===== config.mk =====
export PLATFORM = asap7
export DESIGN_NAME = hex_record_parser
export DESIGN_NICKNAME = d
export VERILOG_FILES = /design/src/rtl/hex_record_parser.sv
export SDC_FILE = /design/constraint.sdc
export NUM_CORES = 1
export LEC_CHECK = 0
export BUFFER_PORTS_ARGS = -buffer_cell BUFx2_ASAP7_75t_R
export CAP_MARGIN = 20
export CORE_ASPECT_RATIO = 2
export CORE_MARGIN = 0.5
export CORE_UTILIZATION = 61
export CORNER = TC
export CTS_BUF_LIST = BUFx8_ASAP7_75t_R
export CTS_CLUSTER_SIZE = 14
export DETAILED_ROUTE_END_ITERATION = 12
export PLACE_DENSITY = 0.83
export RECOVER_POWER = 100
export REMOVE_ABC_BUFFERS = 1
export SYNTH_ARGS = -nofsm -noshare
export SYNTH_HDL_FRONTEND = slang
export SYNTH_SLANG_ARGS = --single-unit

===== constraint.sdc =====
# times in ps, capacitances in fF
create_clock -name CLK -period 740 [get_ports CLK]
set_clock_uncertainty 5 [all_clocks]
set_input_delay 111 -clock CLK [delete_from_list [all_inputs] [get_ports CLK]]
set_output_delay 111 -clock CLK [all_outputs]
set_load 2 [all_outputs]

===== src/rtl/hex_record_parser.sv =====
// Streaming Intel HEX record parser: one ASCII character in, data bytes with absolute addresses out.
// Optional macro EXT_ADDR_EN enables type-04 extended linear address records (upper address bits).
module hex_record_parser #(
    parameter int ADDR_W = 32
) (
    input  logic              CLK,
    input  logic              RSTN,
    input  logic [7:0]        CHAR,
    input  logic              CHAR_VLD,
    output logic              CHAR_RDY,
    output logic [7:0]        BYTE_OUT,
    output logic [ADDR_W-1:0] ADDR_OUT,
    output logic              BYTE_VLD,
    input  logic              BYTE_RDY,
    output logic              REC_DONE,
    output logic              CHK_ERR,
    output logic              FMT_ERR,
    output logic              EOF
);

    typedef enum logic [2:0] {
        IDLE  = 3'd0,
        COUNT = 3'd1,
        ADDR  = 3'd2,
        TYPE  = 3'd3,
        DATA  = 3'd4,
        CSUM  = 3'd5
    } state_t;

    localparam logic [7:0] COLON = 8'h3A;

    function automatic logic is_hex(input logic [7:0] c);
        is_hex = ((c >= 8'h30) && (c <= 8'h39)) || ((c >= 8'h41) && (c <= 8'h46));
    endfunction

    // Only meaningful for '0'-'9' and 'A'-'F'; letters have bit 6 set.
    function automatic logic [3:0] hex_val(input logic [7:0] c);
        hex_val = c[6] ? (c[3:0] + 4'd9) : c[3:0];
    endfunction

    state_t            state_r;
    logic              half_r;
    logic [3:0]        hi_nib_r;
    logic              addr_cnt_r;
    logic [7:0]        len_r;
    logic [15:0]       addr_r;
    logic [7:0]        type_r;
    logic [7:0]        idx_r;
    logic [7:0]        sum_r;

    logic              accept_s;
    logic              hex_s;
    logic [7:0]        byte_s;
    logic [7:0]        sum_next_s;
    logic [15:0]       low_addr_s;
    logic [15:0]       base_s;
    logic [ADDR_W-1:0] addr_next_s;

`ifdef EXT_ADDR_EN
    logic [15:0]       base_r;
    logic [15:0]       ext_r;
    assign base_s = base_r;
`else
    assign base_s = 16'h0000;
`endif

    assign CHAR_RDY = !BYTE_VLD || BYTE_RDY;
    assign accept_s = CHAR_VLD && CHAR_RDY;

    // Decode the incoming character and the byte/address it would complete
    always_comb begin
        hex_s       = is_hex(CHAR);
        byte_s      = {hi_nib_r, hex_val(CHAR)};
        sum_next_s  = sum_r + byte_s;
        low_addr_s  = addr_r + {8'd0, idx_r};
        addr_next_s = ADDR_W'({base_s, low_addr_s});
    end

    // Record FSM with field capture, running checksum and registered outputs
    always_ff @(posedge CLK or negedge RSTN) begin
        if (!RSTN) begin
            state_r    <= IDLE;
            half_r     <= 1'b0;
            hi_nib_r   <= 4'h0;
            addr_cnt_r <= 1'b0;
            len_r      <= 8'h00;
            addr_r     <= 16'h0000;
            type_r     <= 8'h00;
            idx_r      <= 8'h00;
            sum_r      <= 8'h00;
            BYTE_OUT   <= 8'h00;
            ADDR_OUT   <= {ADDR_W{1'b0}};
            BYTE_VLD   <= 1'b0;
            REC_DONE   <= 1'b0;
            CHK_ERR    <= 1'b0;
            FMT_ERR    <= 1'b0;
            EOF        <= 1'b0;
`ifdef EXT_ADDR_EN
            base_r     <= 16'h0000;
            ext_r      <= 16'h0000;
`endif
        end else begin
            REC_DONE <= 1'b0;
            CHK_ERR  <= 1'b0;
            FMT_ERR  <= 1'b0;
            if (BYTE_VLD && BYTE_RDY) begin
                BYTE_VLD <= 1'b0;
            end
            if (accept_s) begin
                if (CHAR == COLON) begin
                    FMT_ERR <= (state_r != IDLE);
                    EOF     <= 1'b0;
                    state_r <= COUNT;
                    sum_r   <= 8'h00;
                    half_r  <= 1'b0;
                end else if (state_r == IDLE) begin
                    state_r <= IDLE;
                end else if (!hex_s) begin
                    FMT_ERR <= 1'b1;
                    state_r <= IDLE;
                    half_r  <= 1'b0;
                end else if (!half_r) begin
                    hi_nib_r <= hex_val(CHAR);
                    half_r   <= 1'b1;
                end else begin
                    half_r <= 1'b0;
                    sum_r  <= sum_next_s;
                    case (state_r)
                        COUNT: begin
                            len_r      <= byte_s;
                            addr_cnt_r <= 1'b0;
                            state_r    <= ADDR;
                        end
                        ADDR: begin
                            if (!addr_cnt_r) begin
                                addr_r[15:8] <= byte_s;
                                addr_cnt_r   <= 1'b1;
                            end else begin
                                addr_r[7:0]  <= byte_s;
                                state_r      <= TYPE;
                            end
                        end
                        TYPE: begin
                            type_r  <= byte_s;
                            idx_r   <= 8'h00;
                            state_r <= (len_r != 8'h00) ? DATA : CSUM;
                        end
                        DATA: begin
                            // Bytes go out before the checksum is known; CHK_ERR tells downstream to discard.
                            if (type_r == 8'h00) begin
                                BYTE_OUT <= byte_s;
                                ADDR_OUT <= addr_next_s;
                                BYTE_VLD <= 1'b1;
                            end
`ifdef EXT_ADDR_EN
                            if (idx_r == 8'h00) begin
                                ext_r[15:8] <= byte_s;
                            end else if (idx_r == 8'h01) begin
                                ext_r[7:0]  <= byte_s;
                            end else begin
                                ext_r       <= ext_r;
                            end
`endif
                            idx_r <= idx_r + 8'h01;
                            if (idx_r == (len_r - 8'h01)) begin
                                state_r <= CSUM;
                            end
                        end
                        CSUM: begin
                            state_r <= IDLE;
                            if (sum_next_s == 8'h00) begin
                                REC_DONE <= 1'b1;
                                if (type_r == 8'h01) begin
                                    EOF <= 1'b1;
                                end
`ifdef EXT_ADDR_EN
                                if ((type_r == 8'h04) && (len_r == 8'h02)) begin
                                    base_r <= ext_r;
                                end
`endif
                            end else begin
                                CHK_ERR <= 1'b1;
                            end
                        end
                        default: begin
                            state_r <= IDLE;
                        end
                    endcase
                end
            end
        end
    end

endmodule

Word level (Yosys, flattened, before mapping)

Index checks and enable logic that the tools add are counted.

Register bits after elaboration: 86
Bits in latches: 0
RAM bits: 0
Memory bits (read-only): 0
Input port bits: 12
Output and inout bits: 46
Logic and storage cells: 125
Memories kept: 0

Add/subtract/negate cells: 5
Multiply operators: 0
Divide/modulo/power cells: 0
Order comparisons: 4
Equal/unequal tests: 12
Shift-type cells: 0
Multiplexer cells: 52
Bitwise logic cells: 4
Reductions and logical operators: 31

Operators with widths:

| operator              | number |
|---|---|
| $mux W1               | 38 |
| $mux W8               | 4 |
| $reduce_and A7 Y1     | 4 |
| $reduce_and A6 Y1     | 4 |
| $mux W3               | 6 |
| $add A16 B8 Y16       | 1 |
| $logic_not A8 Y1      | 2 |
| $pmux W8 S2           | 1 |
| $reduce_bool A2 Y1    | 7 |
| $pmux W3 S4           | 1 |
| $ne A5 B5 Y1 const B  | 2 |
| $add A8 B1 Y8 const B | 1 |
| $add A8 B8 Y8         | 1 |
| $eq A8 B1 Y1 const B  | 1 |
| $eq A8 B6 Y1 const B  | 1 |
| $eq A8 B8 Y1          | 1 |
| $ge A8 B6 Y1 const B  | 1 |
| $ge A8 B7 Y1 const B  | 1 |
| $le A8 B6 Y1 const B  | 1 |
| $le A8 B7 Y1 const B  | 1 |
| $reduce_and A4 Y1     | 2 |
| $reduce_bool A8 Y1    | 1 |
| $sub A8 B1 Y8 const B | 1 |
| $eq A3 B2 Y1 const B  | 2 |
| other kinds (15)      | 23 |

Logic depth before layout (Yosys ltp)

Gate-level depths: netlist of the first run.

Depth in word-level cells: 11
Mapped depth: 18
Gate-level depth less buffers: 17

Least setup slack after synthesis of the first run

No wires, ideal clock.

Kind: reg-to-reg
Start point: register idx_r[1]
End point: register ADDR_OUT[15]
Setup time: 8.7 ps
Arrival: 542.9 ps
Setup slack: 183.4 ps
Cell stages (with the launch flop): 18
Path buffers: 0
Period minus slack after synthesis: 556.6 ps
Cell sequence: DFFASRHQNx1 INVx1 FAx1 INVx1 FAx1 MAJx2 MAJx2 MAJx2 MAJx2 INVx1 FAx1 OR3x1 OR3x1 OR3x1 NOR2x1 XNOR2x2 AND2x2 AO21x1

Cells in the longest elaborated chain, start to end: 1

Ends and longest elaborated chain:

| element                  | line | source |
|---|---|---|
| start: declaration       | 48   | `logic [7:0] idx_r;` |
| start signal: assignment | 164  | `idx_r <= idx_r + 8'h01;` |
| $add A16 B8 Y16          | 75   | `low_addr_s = addr_r + {8'd0, idx_r};` |
| end signal: assignment   | 92   | `ADDR_OUT <= {ADDR_W{1'b0}};` |
| end signal: assignment   | 152  | `ADDR_OUT <= addr_next_s;` |
| end: declaration         | 12   | `output logic [ADDR_W-1:0] ADDR_OUT,` |

No other way between the ends.
A chain may end at the register's enable or synchronous reset.

Final worst setup path of the first run

Ends and elaborated chain as after synthesis.

==> results by group, run 1 <==
Logic synthesis
  – Cell area after synthesis: 77.9 µm²
  – Async SR Flop Fraction: 1.00
  – Synth area leader: DFFASRHQNx1
  – Largest cells by area after synthesis: DFFASRHQNx1 (42%), OA21x2 (8.5%), NAND2x1 (6.1%), AO21x1 (4.2%), XNOR2x2 (3.9%)
  – Yosys cell types: 39
  – Most used DFF post-synth: DFFASRHQNx1
  – Sequential share of the synthesized area: 0.418
  – Yosys warning count: 1
  – Syn avg cell area: 0.141 µm²
  – Syn Inst Count: 551
  – Synth Register Bits: 86
  – Post-synth top area share: 0.418

Critical path
  – Reg-to-Reg Start: idx_r[1]
  – CP Class: reg2reg
  – Slowest CP cell: DFFASRHQNx1
  – CP Cell Sequence: INVx1, FAx1, INVx1, FAx1, MAJx2, MAJx2, MAJx2, MAJx2, INVx1, FAx1, OR3x1, OR3x1, OR3x1, NOR2x1, XNOR2x2, AND2x2, AO21x1
  – Setup crit end kind: flip-flop
  – R2r worst-path depth: 17
  – Worst R2R End: ADDR_OUT[15]
  – CP max FO: 6
  – Most prevalent standard cell on the critical path: MAJx2
  – Worst setup endpoint: ADDR_OUT[15]
  – CP peak stage delay: 77 ps
  – R2r setup slk: 159 ps
  – CP arrival: 625 ps
  – CP Data Required Time: 784 ps
  – Crit. Startpoint: idx_r[1]
  – Worst setup SP type: flip-flop

Route
  – DR WL/cell: 1.72 µm
  – DRC viols: 0
  – Number of vias per cell: 6.51
  – Iter 0 DRT Violations: 119
  – Routed via count: 5089
  – Final WL: 1.34 mm
  – DRT Pass-1 Iters: 6
  – Antenna viol nets, final: 0

Power and ir drop
  – Maximum VDD drop: 1.34 mV
  – Leakage: 69.0 nW
  – Pwr Density: 3610 nW/µm²

CTS
  – Root Driver: BUFx8
  – H-Tree Depth: 3
  – CTS buffer count: 9
  – Resize count post-CTS: 0
  – CTS tree: built
  – Clock-pin slew on the worst setup and hold paths: 17 ps
  – Clk sinks: 86
  – CTS Hold Bufs: 0
  – Setup bufs post-CTS: 0
  – Clock buffer depth: 2
  – Skew-Pair Late Insertion Delay: 54 ps

STA
  – Setup TNS: 0 ps
  – Fmax: 1720 MHz
  – Least-Margin Pin Slew: 266 ps
  – RSZ-0062 raised after global routing: no
  – Final Hold Fails: 0
  – Fin crit share: 0.785
  – Min Tclk post-route: 581 ps
  – Relative slew slack: 0.170
  – Max-slew violation total from the final report: 0
  – Final setup margin: 159 ps
  – Final setup fails: 0

GRT
  – First-pass GRT wire length: 2.20 mm
  – Total Routing Usage GR: 0.114
  – Vias in the first global route: 4702
  – Total grt overflow: 0
  – Largest net degree at the start of global routing: 60

Floorplanning
  – Core area: 126 µm²
  – Die Width: 8.99 µm
  – Ports: 58
  – Die span in y: 17.0 µm
  – Die ar.: 153 µm²
  – Initial core utilization: 0.616
  – Std cell rows: 59

Final layout
  – Commonest cells after routing, fill and taps aside: DFFASRHQNx1 (86), TIEHIx1 (86), INVx1 (65), OA21x2 (65), NAND2x1 (54)
  – Inserted Diodes: 0
  – Area grow syn2layout: 11.7%
  – Layout Cell Area excl Fill: 87.0 µm²
  – Final core occ: 0.688
  – Share of post-route cells with drive strength above 1: 0.289
  – Fin cells: 782
  – Nets: 678

Place
  – I/O Buffers: 41
  – Post-DP HPWL: 998 µm
  – Dpl ws: 162 ps
  – Post-DP Area: 85.1 µm²
  – Gpl congestion: 0.587
  – Placed cell count: 767

Min path
  – HP Start: sum_r[1]
  – Hold depth: 2
  – Min-Delay Path Class: reg2reg

Outcome
  – Status: finished clean

Run
  – # Max-Cap Violations: 0
-- cell type report --
type                       count  area (µm²)
sequential                    86        32.6
multi-input combinational    354        38.6
inverter                      65        2.84
tie                          102        4.46
clock buffer                   9        1.57
fill                         656        39.4
clock inverter                 6       0.467
tap                          118        3.44
timing repair buffer          42        3.06
-- power breakdown --
group / leakage (nW) / switching, W / internal (W)
sequential: 15.2 / 0.0000129 / 0.000112
combinational: 51.1 / 0.0000519 / 0.0000420
clock: 2.66 / 0.0000496 / 0.0000448
-- critical path: cells and delay by family, from the launching register on --
family                   cells  cell delay [ps]
XOR/XNOR                     1               35
AND/OR/NAND/NOR              5              168
adder cells (fa/ha/maj)      7              204
flip-flops                   1               77
buffers and inverters        3               63
AO/OA/AOI/OAI                1               22
-- registers in the layout (all words and copies together) (netlist names), 3 cells and up --
register	flops
ADDR_OUT	16
addr_r	16
BYTE_OUT	8
idx_r	8
len_r	8
sum_r	8
type_r	8
hi_nib_r	4
state_r	3
-- synthesized netlist by cell type, types with 6 or more instances --
cell type	instances
DFFASRHQNx1	86
INVx1	65
OA21x2	65
NAND2x1	54
AO21x1	37
BUFx2	35
AND3x1	28
OR3x1	22
OAI21x1	20
XNOR2x2	19
XOR2x2	16
AND4x1	14
AND2x2	13
NOR2x1	10
MAJx2	8
NAND3x1	8
FAx1	6
OR2x2	6
-- metrics by stage --
| stage | hold slack [ps] | power (W) |
|---|---|---|
| after CTS | 63.5 | 0.000314 |
| final | 64.2 | 0.000314 |
| after floorplan | 60.9 | 0.000208 |
| after global placement | 63.4 | 0.000220 |
| after detailed placement | 63.4 | 0.000222 |
| after global routing | 65.9 | 0.000323 |
-- per-layer routing --
metal	up-vias	global-route usage	routed length, µm
M6	0	0	0
M5	0	0.0414	54
M7	-	0	0
M2	2769	0.258	449
M3	335	0.239	716
M4	64	0.0216	122
M1	1921	-	-
-- logic make-up (layout without fill, tap and decap cells) --
family	Yosys count	count (layout)	share of synthesized area
AO/OA/AOI/OAI	141	141	0.196
XOR/XNOR	35	35	0.0720
adder cells (fa/ha/maj)	14	14	0.0292
buffers and inverters	109	122	0.0838
flip-flops	86	86	0.418
other	2	102	0.00112
AND/OR/NAND/NOR	164	164	0.200
-- how the worst min path moves through the flow --
stage / endpoint
6_report: sum_r[1]
5_1_grt: sum_r[1]
4_1_cts: sum_r[1]
3_5_place_dp: sum_r[0]
3_3_place_gp: sum_r[1]
2_1_floorplan: sum_r[0]
Note: power is estimated with default switching activity, not from simulation.
==> inputs of run 2 (changes only) <==
- ABC_AREA: default -> 1
- clock period: 740 -> 550 ps (I/O delays scaled with it)
==> results by group, run 2 <==
CTS
  – CTS buffer count: 9
  – Resize count post-CTS: 0
  – Root Driver: BUFx8
  – Clock buffer depth: 2
  – Clk sinks: 86
  – CTS tree: built
  – Clock-pin slew on the worst setup and hold paths: 19 ps
  – H-Tree Depth: 3
  – Skew-Pair Late Insertion Delay: 55 ps

Logic synthesis
  – Largest cells by area after synthesis: DFFASRHQNx1 (41%), NOR2x1 (10%), AO21x1 (6.9%), INVx1 (5.9%), XOR2x2 (5.9%)
  – Post-synth top area share: 0.412
  – Async SR Flop Fraction: 1.00
  – Most used DFF post-synth: DFFASRHQNx1
  – Syn avg cell area: 0.134 µm²
  – Synth area leader: DFFASRHQNx1
  – Sequential share of the synthesized area: 0.412
  – Most common cell in the netlist: INVx1
  – Yosys cell types: 40
  – Syn Inst Count: 589
  – Most instantiated cells after synthesis: INVx1 (107), NOR2x1 (91), DFFASRHQNx1 (86), AO21x1 (62), NAND2x1 (37)
  – Yosys warning count: 1
  – Synth Register Bits: 86
  – Cell area after synthesis: 79.1 µm²

Route
  – DRT Pass-1 Iters: 4
  – DRC viols: 0
  – M4 Wirelength: 98 µm
  – Antenna viol nets, final: 0
  – DR WL M3: 884 µm
  – DR WL/cell: 1.68 µm
  – Number of vias per cell: 6.12
  – Routed via count: 5136
  – Iter 0 DRT Violations: 122
  – M2 Wirelength: 396 µm
  – Final WL: 1.41 mm
  – Max Used Layer: M5

Power and ir drop
  – Comb power frac: 0.318
  – Leakage: 67.1 nW
  – Sw Ratio: 0.379
  – Clock share of power: 0.288
  – Pwr Density: 5300 nW/µm²
  – Maximum VDD drop: 1.83 mV
  – Psw: 0.000180 W
  – Reg power frac: 0.393
  – P_int: 0.000295 W

STA
  – Min Tclk post-route: 530 ps
  – Final setup fails: 0
  – Max-slew violation total from the final report: 0
  – Least-Margin Pin Slew: 306 ps
  – Fmax: 1890 MHz
  – Fin crit share: 0.964
  – Relative slew slack: 0.0437
  – Final Hold Fails: 0
  – Setup TNS: 0 ps
  – RSZ-0062 raised after global routing: no

Critical path
  – CP arrival: 564 ps
  – CP Data Required Time: 584 ps
  – Setup crit end kind: flip-flop
  – CP Class: reg2reg
  – CP max FO: 3
  – Worst setup SP type: flip-flop

Floorplanning
  – Initial core utilization: 0.621
  – Std cell rows: 59
  – Core area: 127 µm²
  – Die Width: 9.05 µm
  – Die span in y: 17.1 µm
  – Die ar.: 155 µm²
  – Ports: 58

Final layout
  – Area grow syn2layout: 13.5%
  – Share of post-route cells with drive strength above 1: 0.187
  – Inserted Diodes: 0
  – Commonest cells after routing, fill and taps aside: INVx1 (109), NOR2x1 (93), DFFASRHQNx1 (86), TIEHIx1 (86), AO21x1 (62)
  – Top flop regs: ADDR_OUT: 16 flops, addr_r: 16 flops
  – Nets: 734
  – Final core occ: 0.705
  – Most common cell after layout, fill and taps aside: INVx1

Outcome
  – Status: finished clean

Min path
  – Min-Delay Path Class: in2async

Place
  – Gpl congestion: 0.552
  – Post-DP HPWL: 1.10 mm
  – I/O Buffers: 41

GRT
  – Total grt overflow: 0
  – Total Routing Usage GR: 0.118
  – Largest net degree at the start of global routing: 70
  – Vias in the first global route: 4984
  – First-pass GRT wire length: 2.29 mm

Run
  – # Max-Cap Violations: 0
-- run 2: changes by cell type in the layout (fill, tap and decap cells not counted), moves of 17 or more --
cell     before  now
OR3x1        22    4
INVx1        65  109
XNOR2x2      19    2
NOR2x1       10   93
OA21x2       65   13
AO21x1       37   62
-- run 2: cell type report --
type,instances,area (µm²)
clock buffers,9,1.57
inverters,109,4.77
multi-input cells,358,38.1
well taps,118,3.44
tie cells,102,4.46
clock inverters,7,1.11
flip-flops and latches,86,32.6
fillers,681,37.5
repair buffers,50,3.75
-- run 2: worst paths after layout --
check,cells after the start,start,slack [ps],endpoint
worst min register to register,1,sum_r[1],52,sum_r[1]
max in group asynchronous,2,RSTN,331,BYTE_OUT[7]
worst max-delay path,20,addr_r[0],20,ADDR_OUT[15]
worst max register to register,20,addr_r[0],20,ADDR_OUT[15]
min in group CLK,1,sum_r[1],52,sum_r[1]
worst min-delay path,1,RSTN,28,ADDR_OUT[3]
-- run 2: through the flow --
stage          cell area (µm²)  setup WS [ps]  hold slack, ps  std cells  total power, W
4_1_cts                   89.9           13.1            28.1        837        0.000476
3_3_place_gp              87.2           29.1            50.9        821        0.000339
5_1_grt                   89.8           1.76            29.4        839        0.000489
6_report                  89.8           20.0            27.7        839        0.000475
3_5_place_dp              87.2           17.3            51.5        821        0.000342
2_1_floorplan             80.2           24.1            49.3        655        0.000317
-- run 2: power by group through the flow --
stage	registers, W	clock network (W)	logic (W)
after floorplan	0.000189	0	0.000128
after global placement	0.000190	0	0.000149
after detailed placement	0.000191	0	0.000151
after CTS	0.000187	0.000138	0.000151
after global routing	0.000188	0.000143	0.000158
final	0.000187	0.000137	0.000151
-- run 2: worst max-delay path, cell delays in order (launching register included) --
cell,delay [ps]
DFFASRHQNx1,63
NOR2x1,20
FAx1,26
INVx1,18
FAx1,23
INVx1,21
OA21x2,28
AO21x1,25
AO21x1,23
OA21x2,20
FAx1,31
NOR2x1,27
NAND2x1,22
NOR2x1,18
NAND2x1,21
NOR2x1,19
NAND2x1,21
NOR2x1,14
XOR2x2,30
NAND2x1,12
OA21x2,23
-- run 2: layer usage --
layer  track usage  up-vias
M1               -     1974
M2           0.219     2844
M6               0        0
M7               0        -
M4          0.0154       46
M3           0.295      272
M5          0.0305        0
-- run 2: kinds of logic after synthesis --
kind of cell / count (synthesis) / synth area share
compound gates: 134 / 0.178
xor+xnor: 31 / 0.0629
fa+ha+maj: 7 / 0.0171
buf+inv: 143 / 0.102
flops: 86 / 0.412
other cells: 2 / 0.00111
simple gates: 186 / 0.227
-- run 2: timing repair --
| item | in CTS | in global routing |
|---|---|---|
| setup buffers | 0 | 2 |
| endpoints found under the setup margin | 0 | 1 |
| hold buffers | 0 | 0 |
